`config.mk`:
```
export PLATFORM = ihp-sg13g2
export DESIGN_NAME = instr_fetch_decode_flat
export DESIGN_NICKNAME = d
export VERILOG_FILES = /design/src/rtl/instr_fetch_decode_if.sv /design/src/rtl/instr_fetch_decode.sv /design/src/flat_wrapper.sv
export SDC_FILE = /design/constraint.sdc
export NUM_CORES = 1
export LEC_CHECK = 0
export BUFFER_PORTS_ARGS = -buffer_cell sg13g2_buf_2
export CORE_MARGIN = 22
export CORE_UTILIZATION = 40
export DETAILED_ROUTE_END_ITERATION = 8
export GPL_TIMING_DRIVEN = 1
export PLACE_DENSITY = 0.71
export SLEW_MARGIN = 5
export SYNTH_ARGS = -nofsm -noshare
export SYNTH_HDL_FRONTEND = slang
export SYNTH_SLANG_ARGS = --single-unit
```
`constraint.sdc`:
```
create_clock -name clk -period 2.1 [get_ports clk]
set_input_delay 0.42 -clock clk [delete_from_list [all_inputs] [get_ports clk]]
set_output_delay 0.42 -clock clk [all_outputs]
set_load 0.02 [all_outputs]
```
`src/rtl/instr_fetch_decode_if.sv`:
```
// Bus between the fetch/decode block (master) and its ROM plus the issue consumer (slave).
// Issue handshake: the master raises issue_valid with op/rd/rs/imm/we/alu_sel and holds them
// stable until it samples issue_ready=1 on a rising clk edge; that edge is the only transfer.
interface instr_fetch_decode_if;
  logic [2:0]  rom_addr;
  logic        rom_en;
  logic [24:0] rom_data;
  logic        issue_valid;
  logic        issue_ready;
  logic [2:0]  op;
  logic [2:0]  rd;
  logic [2:0]  rs;
  logic [15:0] imm;
  logic        we;
  logic [1:0]  alu_sel;

  modport master (
    output rom_addr, rom_en,
    input  rom_data,
    output issue_valid,
    input  issue_ready,
    output op, rd, rs, imm, we, alu_sel
  );

  modport slave (
    input  rom_addr, rom_en,
    output rom_data,
    input  issue_valid,
    output issue_ready,
    input  op, rd, rs, imm, we, alu_sel
  );
endinterface

```
`src/rtl/instr_fetch_decode.sv`:
```
// Three-cycle fetch/decode sequencer: reads one 25-bit word from a registered-output ROM,
// decodes it and offers it to the datapath with a valid/ready handshake.
module instr_fetch_decode #(
  parameter logic [2:0] START_PC = 3'd0,
  parameter int         WRAP     = 1
) (
  input  logic                        clk,
  input  logic                        rst_n,
  input  logic                        start,
  instr_fetch_decode_if.master        bus,
  output logic                        busy,
  output logic                        halted,
  output logic [2:0]                  pc,
  output logic [2:0]                  state_dbg
);

  typedef enum logic [2:0] {
    S_IDLE  = 3'd0,
    S_FETCH = 3'd1,
    S_WAIT  = 3'd2,
    S_ISSUE = 3'd3,
    S_HALT  = 3'd4
  } state_t;

  localparam logic [2:0] OP_HALT = 3'b111;

  state_t      state;
  logic [24:0] ir;
  logic        issue_valid;
  logic        we;
  logic [1:0]  alu_sel;
  logic        rom_en;

  logic [2:0]  rom_op;
  logic        dec_we;
  logic [1:0]  dec_alu;
  logic        last_addr;

  assign rom_op    = bus.rom_data[24:22];
  assign last_addr = (WRAP == 0) && (pc == 3'd7);

  // Decode straight from the ROM word so we/alu_sel are registered alongside IR.
  always_comb begin
    dec_we  = 1'b0;
    dec_alu = 2'b00;
    case (rom_op)
      3'b000:  begin dec_we = 1'b1; dec_alu = 2'b00; end
      3'b001:  begin dec_we = 1'b1; dec_alu = 2'b01; end
      3'b010:  begin dec_we = 1'b1; dec_alu = 2'b10; end
      3'b011:  begin dec_we = 1'b1; dec_alu = 2'b11; end
      default: begin dec_we = 1'b0; dec_alu = 2'b00; end
    endcase
  end

  always_ff @(posedge clk) begin
    if (!rst_n) begin
      state       <= S_IDLE;
      pc          <= START_PC;
      ir          <= '0;
      issue_valid <= 1'b0;
      we          <= 1'b0;
      alu_sel     <= 2'b00;
      busy        <= 1'b0;
      halted      <= 1'b0;
      rom_en      <= 1'b0;
    end else begin
      case (state)
        S_IDLE, S_HALT: begin
          if (start) begin
            state  <= S_FETCH;
            rom_en <= 1'b1;
            busy   <= 1'b1;
            halted <= 1'b0;
          end
        end
        S_FETCH: begin
          state <= S_WAIT;
        end
        S_WAIT: begin
          rom_en <= 1'b0;
          ir     <= bus.rom_data;
          // A halt word is consumed here: it advances pc but is never offered.
          if (rom_op == OP_HALT) begin
            state  <= S_HALT;
            pc     <= pc + 3'd1;
            busy   <= 1'b0;
            halted <= 1'b1;
          end else begin
            state       <= S_ISSUE;
            issue_valid <= 1'b1;
            we          <= dec_we;
            alu_sel     <= dec_alu;
          end
        end
        S_ISSUE: begin
          if (bus.issue_ready) begin
            issue_valid <= 1'b0;
            pc          <= pc + 3'd1;
            if (last_addr) begin
              state  <= S_HALT;
              busy   <= 1'b0;
              halted <= 1'b1;
            end else begin
              state  <= S_FETCH;
              rom_en <= 1'b1;
            end
          end
        end
        default: begin
          state       <= S_IDLE;
          issue_valid <= 1'b0;
          busy        <= 1'b0;
          halted      <= 1'b0;
          rom_en      <= 1'b0;
        end
      endcase
    end
  end

  assign bus.rom_addr    = pc;
  assign bus.rom_en      = rom_en;
  assign bus.issue_valid = issue_valid;
  assign bus.op          = ir[24:22];
  assign bus.rd          = ir[21:19];
  assign bus.rs          = ir[18:16];
  assign bus.imm         = ir[15:0];
  assign bus.we          = we;
  assign bus.alu_sel     = alu_sel;
  assign state_dbg       = state;

endmodule

```
`src/flat_wrapper.sv`:
```
// flat-port wrapper written by rule: the top's interface ports become plain ports
module instr_fetch_decode_flat 
#(
  parameter logic [2:0] START_PC = 3'd0,
  parameter int         WRAP     = 1
)
  (clk, rst_n, start, busy, halted, pc, state_dbg, bus_rom_addr, bus_rom_en, bus_rom_data, bus_issue_valid, bus_issue_ready, bus_op, bus_rd, bus_rs, bus_imm, bus_we, bus_alu_sel);
  instr_fetch_decode_if bus_i ();
  input  logic clk;
  input  logic rst_n;
  input  logic start;
  output logic busy;
  output logic halted;
  output logic [2:0] pc;
  output logic [2:0] state_dbg;
  output wire logic [$bits(bus_i.rom_addr)-1:0] bus_rom_addr;
  output wire logic [$bits(bus_i.rom_en)-1:0] bus_rom_en;
  input wire logic [$bits(bus_i.rom_data)-1:0] bus_rom_data;
  output wire logic [$bits(bus_i.issue_valid)-1:0] bus_issue_valid;
  input wire logic [$bits(bus_i.issue_ready)-1:0] bus_issue_ready;
  output wire logic [$bits(bus_i.op)-1:0] bus_op;
  output wire logic [$bits(bus_i.rd)-1:0] bus_rd;
  output wire logic [$bits(bus_i.rs)-1:0] bus_rs;
  output wire logic [$bits(bus_i.imm)-1:0] bus_imm;
  output wire logic [$bits(bus_i.we)-1:0] bus_we;
  output wire logic [$bits(bus_i.alu_sel)-1:0] bus_alu_sel;
  assign bus_rom_addr = bus_i.rom_addr;
  assign bus_rom_en = bus_i.rom_en;
  assign bus_i.rom_data = bus_rom_data;
  assign bus_issue_valid = bus_i.issue_valid;
  assign bus_i.issue_ready = bus_issue_ready;
  assign bus_op = bus_i.op;
  assign bus_rd = bus_i.rd;
  assign bus_rs = bus_i.rs;
  assign bus_imm = bus_i.imm;
  assign bus_we = bus_i.we;
  assign bus_alu_sel = bus_i.alu_sel;
  instr_fetch_decode #(.START_PC(START_PC), .WRAP(WRAP)) u_core (.clk(clk), .rst_n(rst_n), .start(start), .bus(bus_i), .busy(busy), .halted(halted), .pc(pc), .state_dbg(state_dbg));
endmodule
```
==> results of run 1 <==
==> flip-flops by register name, indices dropped and copies added (netlist names) <==
name / flops
u_core.bus.alu_sel: 2
u_core.bus.issue_valid: 1
u_core.bus.rom_addr: 3
u_core.bus.rom_en: 1
u_core.bus.we: 1
u_core.busy: 1
u_core.halted: 1
u_core.ir: 25
u_core.state_dbg: 3
==> cells by family after synthesis <==
family / after synthesis
simple gates: 85
compound gates: 46
buf+inv: 19
mux: 3
other cells: 1
flops: 38
==> final timing paths <==
kind,startpoint,to,slack (ns),cells past startpoint
worst min register to register,u_core.ir[21]$_SDFFE_PN0P_,u_core.ir[21]$_SDFFE_PN0P_,0.30,2
worst min-delay path,u_core.ir[21]$_SDFFE_PN0P_,u_core.ir[21]$_SDFFE_PN0P_,0.30,2
worst max register to register,u_core.state_dbg[2]$_SDFFE_PN0P_,u_core.ir[11]$_SDFFE_PN0P_,0.77,6
worst max-delay path,u_core.state_dbg[2]$_SDFFE_PN0P_,u_core.ir[11]$_SDFFE_PN0P_,0.77,6
==> placed cells by master, fill, tap and decap left out <==
master and n:
sg13g2_a21oi_1 31, sg13g2_a22oi_1 7, sg13g2_and2_1 2, sg13g2_and3_1 1
sg13g2_buf_1 14, sg13g2_buf_2 69, sg13g2_buf_4 9, sg13g2_dfrbpq_1 38
sg13g2_inv_1 9, sg13g2_mux2_1 2, sg13g2_mux2_2 1, sg13g2_nand2_1 53
sg13g2_nand2_2 1, sg13g2_nand2b_1 7, sg13g2_nand3_1 3, sg13g2_nand3b_1 1
sg13g2_nor2_1 11, sg13g2_nor2b_1 1, sg13g2_nor2b_2 1, sg13g2_nor3_1 2
sg13g2_o21ai_1 8, sg13g2_or2_1 1, sg13g2_or3_1 1, sg13g2_tiehi 38
==> cell type report <==
type | count | area, um2 | share of cell area (%)
clock buffer | 9 | 130.6 | 3.109
timing repair buffer | 83 | 727.6 | 17.31
inverter | 7 | 38.10 | 0.9067
tie | 38 | 275.8 | 6.563
multi-input combinational | 134 | 1158 | 27.55
sequential | 38 | 1862 | 44.30
clock inverter | 2 | 10.89 | 0.2591
==> layer usage <==
layer	global-route usage, %	part of all wire [%]
Metal4	0	0.61
Metal2	13.60	55
Metal3	7.978	44
Metal5	0	0
==> metrics by stage <==
| step | utilization [%] | total power [uW] |
|---|---|---|
| 6_report | 54.43 | 1630 |
| 2_1_floorplan | - | 1232 |
| 4_1_cts | 54.43 | 1645 |
| 5_1_grt | 54.43 | 1698 |
| 3_5_place_dp | 52.60 | 1324 |
| 3_3_place_gp | 52.60 | 1320 |
==> tightest hold or removal path, stage by stage (launching register included) <==
cell and delay (ns):
sg13g2_dfrbpq_1 0.18, sg13g2_nand2_1 0.04, sg13g2_a21oi_1 0.05
==> power breakdown <==
| part | switching [uW] | internal (uW) | total (uW) |
|---|---|---|---|
| registers | 21.4 | 1050 | 1080 |
| logic | 142 | 92.0 | 234 |
| clock network | 161 | 160 | 321 |
| total | 324 | 1310 | 1630 |
==> impl_results.html, run 1 <==
<table>
<tr><th>Metric</th><th>Value</th></tr>
<tr><th colspan="2">Route</th></tr>
<tr><td>Drt total wl</td><td>6538 um</td></tr>
<tr><td>Metal3 wirelength from detailed routing</td><td>2872 um</td></tr>
<tr><td>Metal2 Routed Length</td><td>approximately 3600 um</td></tr>
<tr><td>Detailed-route via count</td><td>between 1500 and 2000</td></tr>
<tr><td>Remaining routing DRC violations</td><td>0</td></tr>
<tr><td>Initial DRC Count</td><td>57</td></tr>
<tr><td>Detail Route Antenna Nets</td><td>0</td></tr>
<tr><td>Via density per instance</td><td>4.897</td></tr>
<tr><td>Routed wire per std cell</td><td>21.02 um</td></tr>
<tr><td>Routed length on Metal4</td><td>approximately 40 um</td></tr>
<tr><td>Number of iterations in the first detailed-routing pass</td><td>4</td></tr>
<tr><th colspan="2">Status</th></tr>
<tr><td>Outcome</td><td>finished, final reports clean</td></tr>
<tr><th colspan="2">Timing</th></tr>
<tr><td>Final Critical Period</td><td>1.333 ns</td></tr>
<tr><td>Max-slew violations</td><td>0</td></tr>
<tr><td>Count of final hold-check violations</td><td>0</td></tr>
<tr><td>Worst slew margin relative to its limit</td><td>89.05%</td></tr>
<tr><td>Unrepaired setup endpoints after global routing</td><td>false</td></tr>
<tr><td>Final Setup Violations</td><td>0</td></tr>
<tr><td>Worst Max-Slew Pin Slew</td><td>around 0.27 ns</td></tr>
<tr><td>Worst Skew</td><td>between 0.004 and 0.005 ns</td></tr>
<tr><td>Highest Clock Rate</td><td>750.4 MHz</td></tr>
<tr><td>Pins over their fanout limit</td><td>0</td></tr>
<tr><td>Period utilisation layout</td><td>63.46%</td></tr>
<tr><td>Post-route worst setup slack</td><td>0.7674 ns</td></tr>
<tr><td>Total negative setup slack</td><td>0 ns</td></tr>
<tr><td>Tightest hold margin</td><td>between 0.2 and 0.3 ns</td></tr>
<tr><th colspan="2">Finish</th></tr>
<tr><td>Net count reported at finish</td><td>340</td></tr>
<tr><td>Fill cell instance count of the final layout</td><td>466</td></tr>
<tr><td>ANT cells</td><td>0</td></tr>
<tr><td>Final cell count without fillers</td><td>between 300 and 400</td></tr>
<tr><td>Area added between synthesis and finish</td><td>32.34%</td></tr>
<tr><td>Share of cells above drive strength 1</td><td>26.05%</td></tr>
<tr><td>Final non-filler cell area</td><td>4202 um2</td></tr>
<tr><th colspan="2">Logic synthesis</th></tr>
<tr><td>Cell types with the largest area share after synthesis</td><td>sg13g2_dfrbpq_1, sg13g2_nand2_1, sg13g2_a21oi_1, sg13g2_nor2_1, sg13g2_a22oi_1</td></tr>
<tr><td>Synth Warn #</td><td>1</td></tr>
<tr><td>Seq cells post-synth</td><td>38</td></tr>
<tr><td>Cell with the most instances after synthesis</td><td>sg13g2_nand2_1</td></tr>
<tr><td>XOR/XNOR Fraction of Synth Area</td><td>0%</td></tr>
<tr><td>Synth unique cells</td><td>24</td></tr>
<tr><td>Share of the synthesized area in the top cell type</td><td>58.63%</td></tr>
<tr><td>Simple-gate share of the synthesized area</td><td>21.14%</td></tr>
<tr><td>Multiplexer fraction of the synthesized cell area</td><td>1.772%</td></tr>
<tr><td>Seq/Total Area, Yosys</td><td>58.63%</td></tr>
<tr><td>Dominant cell type by area after synthesis</td><td>sg13g2_dfrbpq_1</td></tr>
<tr><td>Dominant combinational cell family by area after synthesis</td><td>simple AND/OR/NAND/NOR gates</td></tr>
<tr><td>Synthesized area per cell</td><td>16.54 um2</td></tr>
<tr><td>Compound-Gate Fraction of Synth Area</td><td>13.54%</td></tr>
<tr><td>Synth cell count leaders</td><td>sg13g2_nand2_1, sg13g2_dfrbpq_1, sg13g2_a21oi_1, sg13g2_nor2_1, sg13g2_o21ai_1</td></tr>
<tr><td>Mapped Cells</td><td>192</td></tr>
<tr><td>Post-Syn Area</td><td>3175 um2</td></tr>
<tr><td>Primary flip-flop cell chosen by synthesis mapping</td><td>sg13g2_dfrbpq_1</td></tr>
<tr><th colspan="2">Clocking</th></tr>
<tr><td>Clock Sink Count</td><td>38</td></tr>
<tr><td>Clock slew at the register clock pins of the worst setup and hold paths</td><td>0.04 ns</td></tr>
<tr><td>CTS tree</td><td>done</td></tr>
<tr><td>Post CTS Setup Buffer Count</td><td>0</td></tr>
<tr><td>Post-CTS resize count</td><td>0</td></tr>
<tr><td>Clock Latency Late Sink</td><td>0.23 ns</td></tr>
<tr><td>Total CTS buffers</td><td>9</td></tr>
<tr><td>Number of hold-repair buffers added at the cts stage</td><td>0</td></tr>
<tr><td>Library cell used as clock root buffer</td><td>sg13g2_buf_4</td></tr>
<tr><td>Maximum number of buffers from clock root to sink</td><td>2</td></tr>
<tr><td>CTS H-Tree Depth</td><td>3</td></tr>
<tr><th colspan="2">Setup path</th></tr>
<tr><td>CP Capture Type</td><td>flop</td></tr>
<tr><td>Worst path buffer plus inverter count</td><td>2</td></tr>
<tr><td>Critical path data arrival time</td><td>1.43 ns</td></tr>
<tr><td>Category of the worst setup path launch point</td><td>flop</td></tr>
<tr><td>Max FO, Critical Path</td><td>8</td></tr>
<tr><td>Slowest cell on the critical path</td><td>sg13g2_nor2_1</td></tr>
<tr><td>Crit-path max cell delay</td><td>~0.25 ns</td></tr>
<tr><td>Delay-heaviest family, CP</td><td>simple AND/OR/NAND/NOR gates</td></tr>
<tr><td>Cell breakdown of the critical path</td><td>nand2b_1 &gt; nor2_1 &gt; buf_1 &gt; buf_1 &gt; nand2_1 &gt; a21oi_1</td></tr>
<tr><td>Most frequent cell on the critical path</td><td>sg13g2_buf_1</td></tr>
<tr><td>Type of the worst setup path</td><td>reg2reg</td></tr>
<tr><td>Req. time, crit path</td><td>2.20 ns</td></tr>
<tr><th colspan="2">Power</th></tr>
<tr><td>Maximum VDD drop</td><td>6.814 mV</td></tr>
<tr><td>Total power divided by cell area</td><td>387.9 nW/um2</td></tr>
<tr><td>Leakage power of the design</td><td>approximately 0.23 uW</td></tr>
<tr><th colspan="2">GRT</th></tr>
<tr><td>GRT Util Overall</td><td>5.221%</td></tr>
<tr><td>Via count of the first global-routing pass</td><td>1587</td></tr>
<tr><td>Final global-route overflow total</td><td>0</td></tr>
<tr><td>Antenna violations before repair</td><td>0</td></tr>
<tr><td>First-pass GRT wire length</td><td>9864 um</td></tr>
<tr><td>Pin count of the biggest net entering global routing</td><td>9</td></tr>
<tr><th colspan="2">Floorplanning</th></tr>
<tr><td>Number of ports placed on the die boundary</td><td>70</td></tr>
<tr><td>Overall die height</td><td>133.1 um</td></tr>
<tr><td>Die W</td><td>133.1 um</td></tr>
<tr><td>Tap Count</td><td>0</td></tr>
<tr><td>Core area</td><td>7720 um2</td></tr>
<tr><td>Initial core utilization</td><td>between 40% and 50%</td></tr>
<tr><td>Area of the die</td><td>around 18000 um2</td></tr>
<tr><td>Cell Rows</td><td>23</td></tr>
<tr><th colspan="2">Placement</th></tr>
<tr><td>Post-place setup slack</td><td>0.7758 ns</td></tr>
<tr><td>Placement Cell Area</td><td>between 4000 and 5000 um2</td></tr>
<tr><td>Final weighted congestion in routability-driven placement</td><td>0.5268</td></tr>
<tr><td>Count of input and output buffers</td><td>69</td></tr>
<tr><td>DPL Wire Length</td><td>5312 um</td></tr>
<tr><td>Placed Cells incl. Taps</td><td>300</td></tr>
<tr><th colspan="2">Flow run</th></tr>
<tr><td>Number of maximum-capacitance violations</td><td>0</td></tr>
<tr><th colspan="2">Hold path</th></tr>
<tr><td>Worst min-delay path category</td><td>reg2reg</td></tr>
</table>
No activity file was read; power rests on OpenSTA's default activity.
==> run 2, diff against run 1 <==
--- a/config.mk
+++ b/config.mk
@@ -10,7 +10,7 @@
 export CORE_UTILIZATION = 40
 export DETAILED_ROUTE_END_ITERATION = 8
 export GPL_TIMING_DRIVEN = 1
-export PLACE_DENSITY = 0.71
+export PLACE_DENSITY = 0.74
 export SLEW_MARGIN = 5
 export SYNTH_ARGS = -nofsm -noshare
 export SYNTH_HDL_FRONTEND = slang
==> constraint.sdc (replaced) <==
create_clock -name clk -period 1.2 [get_ports clk]
set_input_delay 0.24 -clock clk [delete_from_list [all_inputs] [get_ports clk]]
set_output_delay 0.24 -clock clk [all_outputs]
set_load 0.02 [all_outputs]
==> run 2 against run 1 <==
Compared with the run above: clock-buffer cell count is the same; maximum frequency grew 28%; register-to-register slack lost 0.61 ns; sequential share of layout area shrank 0.77 points; setup slack lost 0.61 ns; critical path type unchanged; critical endpoint is now u_core.ir[18]$_SDFFE_PN0P_.
==> impl_results.html, run 2 (same netlist as run 1, synthesis figures left out) <==
<table>
<tr><th>Metric</th><th>Value</th></tr>
<tr><th colspan="2">Status</th></tr>
<tr><td>Outcome</td><td>finished, final reports clean</td></tr>
<tr><th colspan="2">Route</th></tr>
<tr><td>Remaining routing DRC violations</td><td>0</td></tr>
<tr><td>Detail Route Antenna Nets</td><td>0</td></tr>
<tr><td>Via density per instance</td><td>about 5.0</td></tr>
<tr><td>Drt total wl</td><td>6863 um</td></tr>
<tr><td>Detailed-route via count</td><td>1593</td></tr>
<tr><td>Metal2 Routed Length</td><td>between 3000 and 4000 um</td></tr>
<tr><td>Number of iterations in the first detailed-routing pass</td><td>4</td></tr>
<tr><td>Routed length on Metal4</td><td>166 um</td></tr>
<tr><td>Routed wire per std cell</td><td>between 20 and 25 um</td></tr>
<tr><td>Highest metal layer with signal wires</td><td>Metal4</td></tr>
<tr><td>Metal3 wirelength from detailed routing</td><td>around 3000 um</td></tr>
<tr><td>Initial DRC Count</td><td>66</td></tr>
<tr><th colspan="2">Timing</th></tr>
<tr><td>Worst slew margin relative to its limit</td><td>92.73%</td></tr>
<tr><td>Final Setup Violations</td><td>0</td></tr>
<tr><td>Period utilisation layout</td><td>between 80 and 90%</td></tr>
<tr><td>Worst Max-Slew Pin Slew</td><td>0.1824 ns</td></tr>
<tr><td>Final Critical Period</td><td>1.040 ns</td></tr>
<tr><td>Max-slew violations</td><td>0</td></tr>
<tr><td>Pins over their fanout limit</td><td>0</td></tr>
<tr><td>Count of final hold-check violations</td><td>0</td></tr>
<tr><td>Worst Skew</td><td>0.004606 ns</td></tr>
<tr><td>Unrepaired setup endpoints after global routing</td><td>false</td></tr>
<tr><td>Total negative setup slack</td><td>0 ns</td></tr>
<tr><td>Highest Clock Rate</td><td>961.5 MHz</td></tr>
<tr><th colspan="2">Floorplanning</th></tr>
<tr><td>Overall die height</td><td>133.1 um</td></tr>
<tr><td>Core area</td><td>~7700 um2</td></tr>
<tr><td>Number of ports placed on the die boundary</td><td>70</td></tr>
<tr><td>Tap Count</td><td>0</td></tr>
<tr><td>Initial core utilization</td><td>41.13%</td></tr>
<tr><td>Die W</td><td>roughly 130 um</td></tr>
<tr><td>Cell Rows</td><td>23</td></tr>
<tr><td>Area of the die</td><td>roughly 18000 um2</td></tr>
<tr><th colspan="2">Setup path</th></tr>
<tr><td>Critical path data arrival time</td><td>1.13 ns</td></tr>
<tr><td>FF-to-FF setup slack</td><td>around 0.16 ns</td></tr>
<tr><td>CP Capture Type</td><td>flop</td></tr>
<tr><td>Startpoint of the most critical setup path</td><td>u_core.state_dbg[2]$_SDFFE_PN0P_</td></tr>
<tr><td>Launch instance of the worst register-to-register path</td><td>u_core.state_dbg[2]$_SDFFE_PN0P_</td></tr>
<tr><td>Req. time, crit path</td><td>1.29 ns</td></tr>
<tr><td>Terminus of the critical flop-to-flop path</td><td>u_core.ir[18]$_SDFFE_PN0P_</td></tr>
<tr><td>Max FO, Critical Path</td><td>8</td></tr>
<tr><td>Number of cells on the worst reg-to-reg path</td><td>6</td></tr>
<tr><td>Setup crit end</td><td>u_core.ir[18]$_SDFFE_PN0P_</td></tr>
<tr><td>Type of the worst setup path</td><td>reg2reg</td></tr>
<tr><td>Category of the worst setup path launch point</td><td>flop</td></tr>
<tr><th colspan="2">GRT</th></tr>
<tr><td>Via count of the first global-routing pass</td><td>1578</td></tr>
<tr><td>Antenna violations before repair</td><td>0</td></tr>
<tr><td>Pin count of the biggest net entering global routing</td><td>9</td></tr>
<tr><td>Final global-route overflow total</td><td>0</td></tr>
<tr><td>GRT Util Overall</td><td>5.432%</td></tr>
<tr><td>First-pass GRT wire length</td><td>10300 um</td></tr>
<tr><th colspan="2">Clocking</th></tr>
<tr><td>Clock slew at the register clock pins of the worst setup and hold paths</td><td>0.04 ns</td></tr>
<tr><td>Number of hold-repair buffers added at the cts stage</td><td>0</td></tr>
<tr><td>CTS tree</td><td>done</td></tr>
<tr><td>Total CTS buffers</td><td>9</td></tr>
<tr><td>Clock Sink Count</td><td>38</td></tr>
<tr><td>Post-CTS resize count</td><td>0</td></tr>
<tr><td>Clock Latency Late Sink</td><td>0.22 ns</td></tr>
<tr><td>Post CTS Setup Buffer Count</td><td>0</td></tr>
<tr><td>CTS H-Tree Depth</td><td>3</td></tr>
<tr><td>Maximum number of buffers from clock root to sink</td><td>2</td></tr>
<tr><td>Library cell used as clock root buffer</td><td>sg13g2_buf_4</td></tr>
<tr><th colspan="2">Finish</th></tr>
<tr><td>Area added between synthesis and finish</td><td>34.69%</td></tr>
<tr><td>Largest register FFs</td><td>25</td></tr>
<tr><td>Leading cell type in the layout, fill and taps excluded</td><td>sg13g2_buf_2</td></tr>
<tr><td>ANT cells</td><td>0</td></tr>
<tr><td>Share of cells above drive strength 1</td><td>27.27%</td></tr>
<tr><td>Final non-filler cell area</td><td>approximately 4300 um2</td></tr>
<tr><td>Register ranked first by flip-flop count</td><td>u_core.ir</td></tr>
<tr><td>Top library cells by usage in the layout, fill and taps aside</td><td>sg13g2_buf_2, sg13g2_nand2_1, sg13g2_dfrbpq_1, sg13g2_tiehi, sg13g2_a21oi_1</td></tr>
<tr><td>Net count reported at finish</td><td>348</td></tr>
<tr><td>Fill cell instance count of the final layout</td><td>453</td></tr>
<tr><th colspan="2">Power</th></tr>
<tr><td>Total power divided by cell area</td><td>675.2 nW/um2</td></tr>
<tr><td>Maximum VDD drop</td><td>7.903 mV</td></tr>
<tr><td>Combinational Power Share</td><td>between 15 and 20%</td></tr>
<tr><td>Design internal power</td><td>around 2300 uW</td></tr>
<tr><td>Net switching power figure</td><td>587.1 uW</td></tr>
<tr><td>Sequential share of power</td><td>65.0%</td></tr>
<tr><td>Clock network fraction of total power</td><td>19.7%</td></tr>
<tr><td>Proportion of total power due to net switching</td><td>20.33%</td></tr>
<tr><td>Leakage power of the design</td><td>~0.23 uW</td></tr>
<tr><th colspan="2">Placement</th></tr>
<tr><td>DPL Wire Length</td><td>5597 um</td></tr>
<tr><td>Final weighted congestion in routability-driven placement</td><td>0.5218</td></tr>
<tr><td>Count of input and output buffers</td><td>69</td></tr>
<tr><td>Placement Cell Area</td><td>4135 um2</td></tr>
<tr><th colspan="2">Flow run</th></tr>
<tr><td>Number of maximum-capacitance violations</td><td>0</td></tr>
<tr><th colspan="2">Hold path</th></tr>
<tr><td>Worst min-delay path category</td><td>in2reg</td></tr>
</table>
run 2: cell type report:
cell class                 count  area (um2)  share of cell area (%)
sequential                    38        1862                   43.53
tie                           38       275.8                   6.449
clock inverter                 2       10.89                  0.2546
clock buffer                   9       130.6                   3.055
timing repair buffer          91       802.0                   18.75
multi-input combinational    134        1158                   27.07
inverter                       7       38.10                  0.8910
run 2: per-layer routing:
metal / global-route usage [%] / vias up
Metal5: 0 / -
Metal1: - / 881
Metal2: 13.95 / 682
Metal4: 0.3170 / 0
Metal3: 8.218 / 30
run 2: power by group through the flow:
stage / sequential [uW] / clock [uW] / combinational [uW]
after floorplan: 1950 / 0 / 205
after global placement: 1900 / 0 / 436
after detailed placement: 1900 / 0 / 443
after CTS: 1880 / 591 / 444
after global routing: 1880 / 641 / 489
final: 1880 / 569 / 440
run 2: worst min-delay path by stage:
stage	start	endpoint	slack (ns)	cells past startpoint
final	bus_rom_data[0]	u_core.ir[0]$_SDFFE_PN0P_	0.18	3
after global routing	bus_rom_data[2]	u_core.ir[2]$_SDFFE_PN0P_	0.16	3
after CTS	bus_rom_data[13]	u_core.ir[13]$_SDFFE_PN0P_	0.17	3
after detailed placement	u_core.ir[0]$_SDFFE_PN0P_	u_core.ir[0]$_SDFFE_PN0P_	0.29	2
after global placement	u_core.ir[6]$_SDFFE_PN0P_	u_core.ir[6]$_SDFFE_PN0P_	0.28	2
after floorplan	rst_n	u_core.state_dbg[1]$_SDFFE_PN0P_	0.33	2
run 2: stage by stage:
stage	setup WS, ns	instances	total power [uW]	util, %	hold slack, ns
3_5_place_dp	0.1230	308	2343	53.56	0.2897
5_1_grt	0.06115	319	3015	55.39	0.1649
3_3_place_gp	0.1428	308	2333	53.56	0.2833
6_report	0.1599	319	2887	55.39	0.1813
2_1_floorplan	0.2367	229	2157	-	0.3255
4_1_cts	0.1629	319	2913	55.39	0.1710
run 2: worst max-delay path, cell delays in order, from the launching register on:
cell	delay [ns]
sg13g2_dfrbpq_1	0.24
sg13g2_nand2b_1	0.16
sg13g2_nor2_1	0.11
sg13g2_buf_4	0.14
sg13g2_buf_2	0.13
sg13g2_nand2_1	0.07
sg13g2_a21oi_1	0.07
==> run 3, diff against run 2 <==
--- a/config.mk
+++ b/config.mk
@@ -7,10 +7,10 @@
 export LEC_CHECK = 0
 export BUFFER_PORTS_ARGS = -buffer_cell sg13g2_buf_2
 export CORE_MARGIN = 22
-export CORE_UTILIZATION = 40
+export CORE_UTILIZATION = 45
 export DETAILED_ROUTE_END_ITERATION = 8
 export GPL_TIMING_DRIVEN = 1
-export PLACE_DENSITY = 0.74
+export PLACE_DENSITY = 0.81
 export SLEW_MARGIN = 5
 export SYNTH_ARGS = -nofsm -noshare
 export SYNTH_HDL_FRONTEND = slang
==> run 3 against run 2 <==
Compared with the run above: sequential power is essentially flat; via count fell by 3.0%; routed wire length fell by 0.95%; flip-flop and latch count unchanged.
==> impl_results.html, run 3 (same netlist as run 1, synthesis figures left out) <==
<table>
<tr><th>Metric</th><th>Value</th></tr>
<tr><th colspan="2">Clocking</th></tr>
<tr><td>Post CTS Setup Buffer Count</td><td>0</td></tr>
<tr><td>Clock Latency Late Sink</td><td>0.22 ns</td></tr>
<tr><td>Number of hold-repair buffers added at the cts stage</td><td>0</td></tr>
<tr><td>Clock slew at the register clock pins of the worst setup and hold paths</td><td>about 0.040 ns</td></tr>
<tr><td>Library cell used as clock root buffer</td><td>sg13g2_buf_4</td></tr>
<tr><td>Post-CTS resize count</td><td>0</td></tr>
<tr><td>CTS tree</td><td>done</td></tr>
<tr><td>Clock Sink Count</td><td>38</td></tr>
<tr><td>CTS H-Tree Depth</td><td>3</td></tr>
<tr><td>Maximum number of buffers from clock root to sink</td><td>2</td></tr>
<tr><td>Total CTS buffers</td><td>9</td></tr>
<tr><th colspan="2">Floorplanning</th></tr>
<tr><td>Initial core utilization</td><td>between 40% and 50%</td></tr>
<tr><td>Core area</td><td>6946 um2</td></tr>
<tr><td>Area of the die</td><td>16380 um2</td></tr>
<tr><td>Number of ports placed on the die boundary</td><td>70</td></tr>
<tr><td>Overall die height</td><td>128 um</td></tr>
<tr><td>Cell Rows</td><td>22</td></tr>
<tr><td>Tap Count</td><td>0</td></tr>
<tr><td>Die W</td><td>128 um</td></tr>
<tr><th colspan="2">Timing</th></tr>
<tr><td>Count of final hold-check violations</td><td>0</td></tr>
<tr><td>Final Critical Period</td><td>about 1.1 ns</td></tr>
<tr><td>Final Setup Violations</td><td>0</td></tr>
<tr><td>Worst Skew</td><td>0.002577 ns</td></tr>
<tr><td>Tightest hold margin</td><td>0.1812 ns</td></tr>
<tr><td>Total negative setup slack</td><td>0 ns</td></tr>
<tr><td>Period utilisation layout</td><td>approximately nine tenths</td></tr>
<tr><td>Unrepaired setup endpoints after global routing</td><td>false</td></tr>
<tr><td>Worst Max-Slew Pin Slew</td><td>0.1698 ns</td></tr>
<tr><td>Worst slew margin relative to its limit</td><td>93.23%</td></tr>
<tr><td>Max-slew violations</td><td>0</td></tr>
<tr><td>Pins over their fanout limit</td><td>0</td></tr>
<tr><td>Highest Clock Rate</td><td>around 900 MHz</td></tr>
<tr><th colspan="2">Route</th></tr>
<tr><td>Detailed-route via count</td><td>1546</td></tr>
<tr><td>Remaining routing DRC violations</td><td>0</td></tr>
<tr><td>Routed wire per std cell</td><td>21.72 um</td></tr>
<tr><td>Detail Route Antenna Nets</td><td>0</td></tr>
<tr><td>Drt total wl</td><td>6798 um</td></tr>
<tr><td>Via density per instance</td><td>4.939</td></tr>
<tr><td>Number of iterations in the first detailed-routing pass</td><td>4</td></tr>
<tr><td>Initial DRC Count</td><td>43</td></tr>
<tr><th colspan="2">Setup path</th></tr>
<tr><td>Max FO, Critical Path</td><td>8</td></tr>
<tr><td>CP Capture Type</td><td>flop</td></tr>
<tr><td>Startpoint of the most critical setup path</td><td>u_core.state_dbg[1]$_SDFFE_PN0P_</td></tr>
<tr><td>Req. time, crit path</td><td>~1.3 ns</td></tr>
<tr><td>Category of the worst setup path launch point</td><td>flop</td></tr>
<tr><td>Type of the worst setup path</td><td>reg2reg</td></tr>
<tr><td>Critical path data arrival time</td><td>1.20 ns</td></tr>
<tr><td>Launch instance of the worst register-to-register path</td><td>u_core.state_dbg[1]$_SDFFE_PN0P_</td></tr>
<tr><th colspan="2">Finish</th></tr>
<tr><td>Net count reported at finish</td><td>342</td></tr>
<tr><td>Area used by multi-input combinational logic</td><td>1158 um2</td></tr>
<tr><td>Register ranked first by flip-flop count</td><td>u_core.ir</td></tr>
<tr><td>Share of cells above drive strength 1</td><td>between 20% and 30%</td></tr>
<tr><td>ANT cells</td><td>0</td></tr>
<tr><td>Largest register FFs</td><td>25</td></tr>
<tr><td>Register area</td><td>1862 um2</td></tr>
<tr><td>Final non-filler cell area</td><td>4224 um2</td></tr>
<tr><td>End-of-flow core utilization</td><td>about three fifths</td></tr>
<tr><td>Fill cell instance count of the final layout</td><td>400</td></tr>
<tr><td>Top library cells by usage in the layout, fill and taps aside</td><td>sg13g2_buf_2, sg13g2_nand2_1, sg13g2_dfrbpq_1, sg13g2_tiehi, sg13g2_a21oi_1</td></tr>
<tr><td>Area added between synthesis and finish</td><td>33.03%</td></tr>
<tr><td>Leading cell type in the layout, fill and taps excluded</td><td>sg13g2_buf_2</td></tr>
<tr><th colspan="2">Placement</th></tr>
<tr><td>Count of input and output buffers</td><td>a little under 70</td></tr>
<tr><td>Final weighted congestion in routability-driven placement</td><td>0.5145</td></tr>
<tr><td>Placement Cell Area</td><td>between 4000 and 5000 um2</td></tr>
<tr><td>DPL Wire Length</td><td>5664 um</td></tr>
<tr><th colspan="2">GRT</th></tr>
<tr><td>Via count of the first global-routing pass</td><td>1641</td></tr>
<tr><td>Metal4 Use GR</td><td>0%</td></tr>
<tr><td>Final global-route overflow total</td><td>0</td></tr>
<tr><td>Metal3 track demand over resource in global routing</td><td>under 10%</td></tr>
<tr><td>Antenna violations before repair</td><td>0</td></tr>
<tr><td>Global route hottest layer</td><td>Metal2</td></tr>
<tr><td>Pin count of the biggest net entering global routing</td><td>9</td></tr>
<tr><td>First-pass GRT wire length</td><td>10530 um</td></tr>
<tr><td>GR Layer Usage Metal2</td><td>16.30%</td></tr>
<tr><td>GRT Util Overall</td><td>5.933%</td></tr>
<tr><th colspan="2">Hold path</th></tr>
<tr><td>Beginning of the worst hold path</td><td>bus_rom_data[19]</td></tr>
<tr><td>Worst min-delay path category</td><td>in2reg</td></tr>
<tr><th colspan="2">Power</th></tr>
<tr><td>Maximum VDD drop</td><td>~8.3 mV</td></tr>
<tr><td>Total power divided by cell area</td><td>675.8 nW/um2</td></tr>
<tr><td>Leakage power of the design</td><td>0.1848 uW</td></tr>
<tr><th colspan="2">Status</th></tr>
<tr><td>Outcome</td><td>finished, final reports clean</td></tr>
<tr><th colspan="2">Flow run</th></tr>
<tr><td>Number of maximum-capacitance violations</td><td>0</td></tr>
</table>
-- run 3: cell count changes in the layout (fill, tap and decap cells not counted) --
cell	previous run	this run
sg13g2_buf_1	16	12
sg13g2_buf_2	74	73
sg13g2_buf_4	10	9
-- run 3: metal layers --
metal   share of wire, %  routed length [um]  vias up
Metal5                 0                   0        -
Metal4              0.96                  65        0
Metal3                40                2721       16
Metal2                59                4012      660
Metal1                 -                   -      870
-- run 3: report_power, final --
| group | switching [uW] | total, uW | internal [uW] |
|---|---|---|---|
| Sequential | 38.2 | 1880 | 1840 |
| Combinational | 254 | 420 | 166 |
| Clock | 272 | 551 | 279 |
-- run 3: through the flow --
stage	std cells	setup slack, ns	power [uW]
6_report	313	0.1110	2854
5_1_grt	313	0.02644	2982
3_5_place_dp	302	0.1317	2327
3_3_place_gp	302	0.1985	2313
2_1_floorplan	229	0.2367	2157
4_1_cts	313	0.1139	2879
-- run 3: critical path: stages, from the launching register on --
cell and delay, ns:
sg13g2_dfrbpq_1 0.25, sg13g2_nor2b_2 0.19, sg13g2_nand2_2 0.17, sg13g2_buf_1 0.17, sg13g2_a22oi_1 0.14, sg13g2_nor2_1 0.06
-- run 3: cell type report --
cell class	count	area share, %
clock buffer	9	3.093
clock inverter	2	0.2577
inverter	7	0.9021
multi-input combinational	134	27.41
sequential	38	44.07
tie	38	6.529
timing repair buffer	85	17.74
-- run 3: path summary, 6_finish.rpt --
check	to	slack [ns]	cells past startpoint
hold / removal	u_core.ir[19]$_SDFFE_PN0P_	0.18	3
setup / recovery	u_core.bus.alu_sel[1]$_SDFFE_PN0P_	0.11	5
setup reg to reg	u_core.bus.alu_sel[1]$_SDFFE_PN0P_	0.11	5
hold reg to reg	u_core.ir[23]$_SDFFE_PN0P_	0.30	2
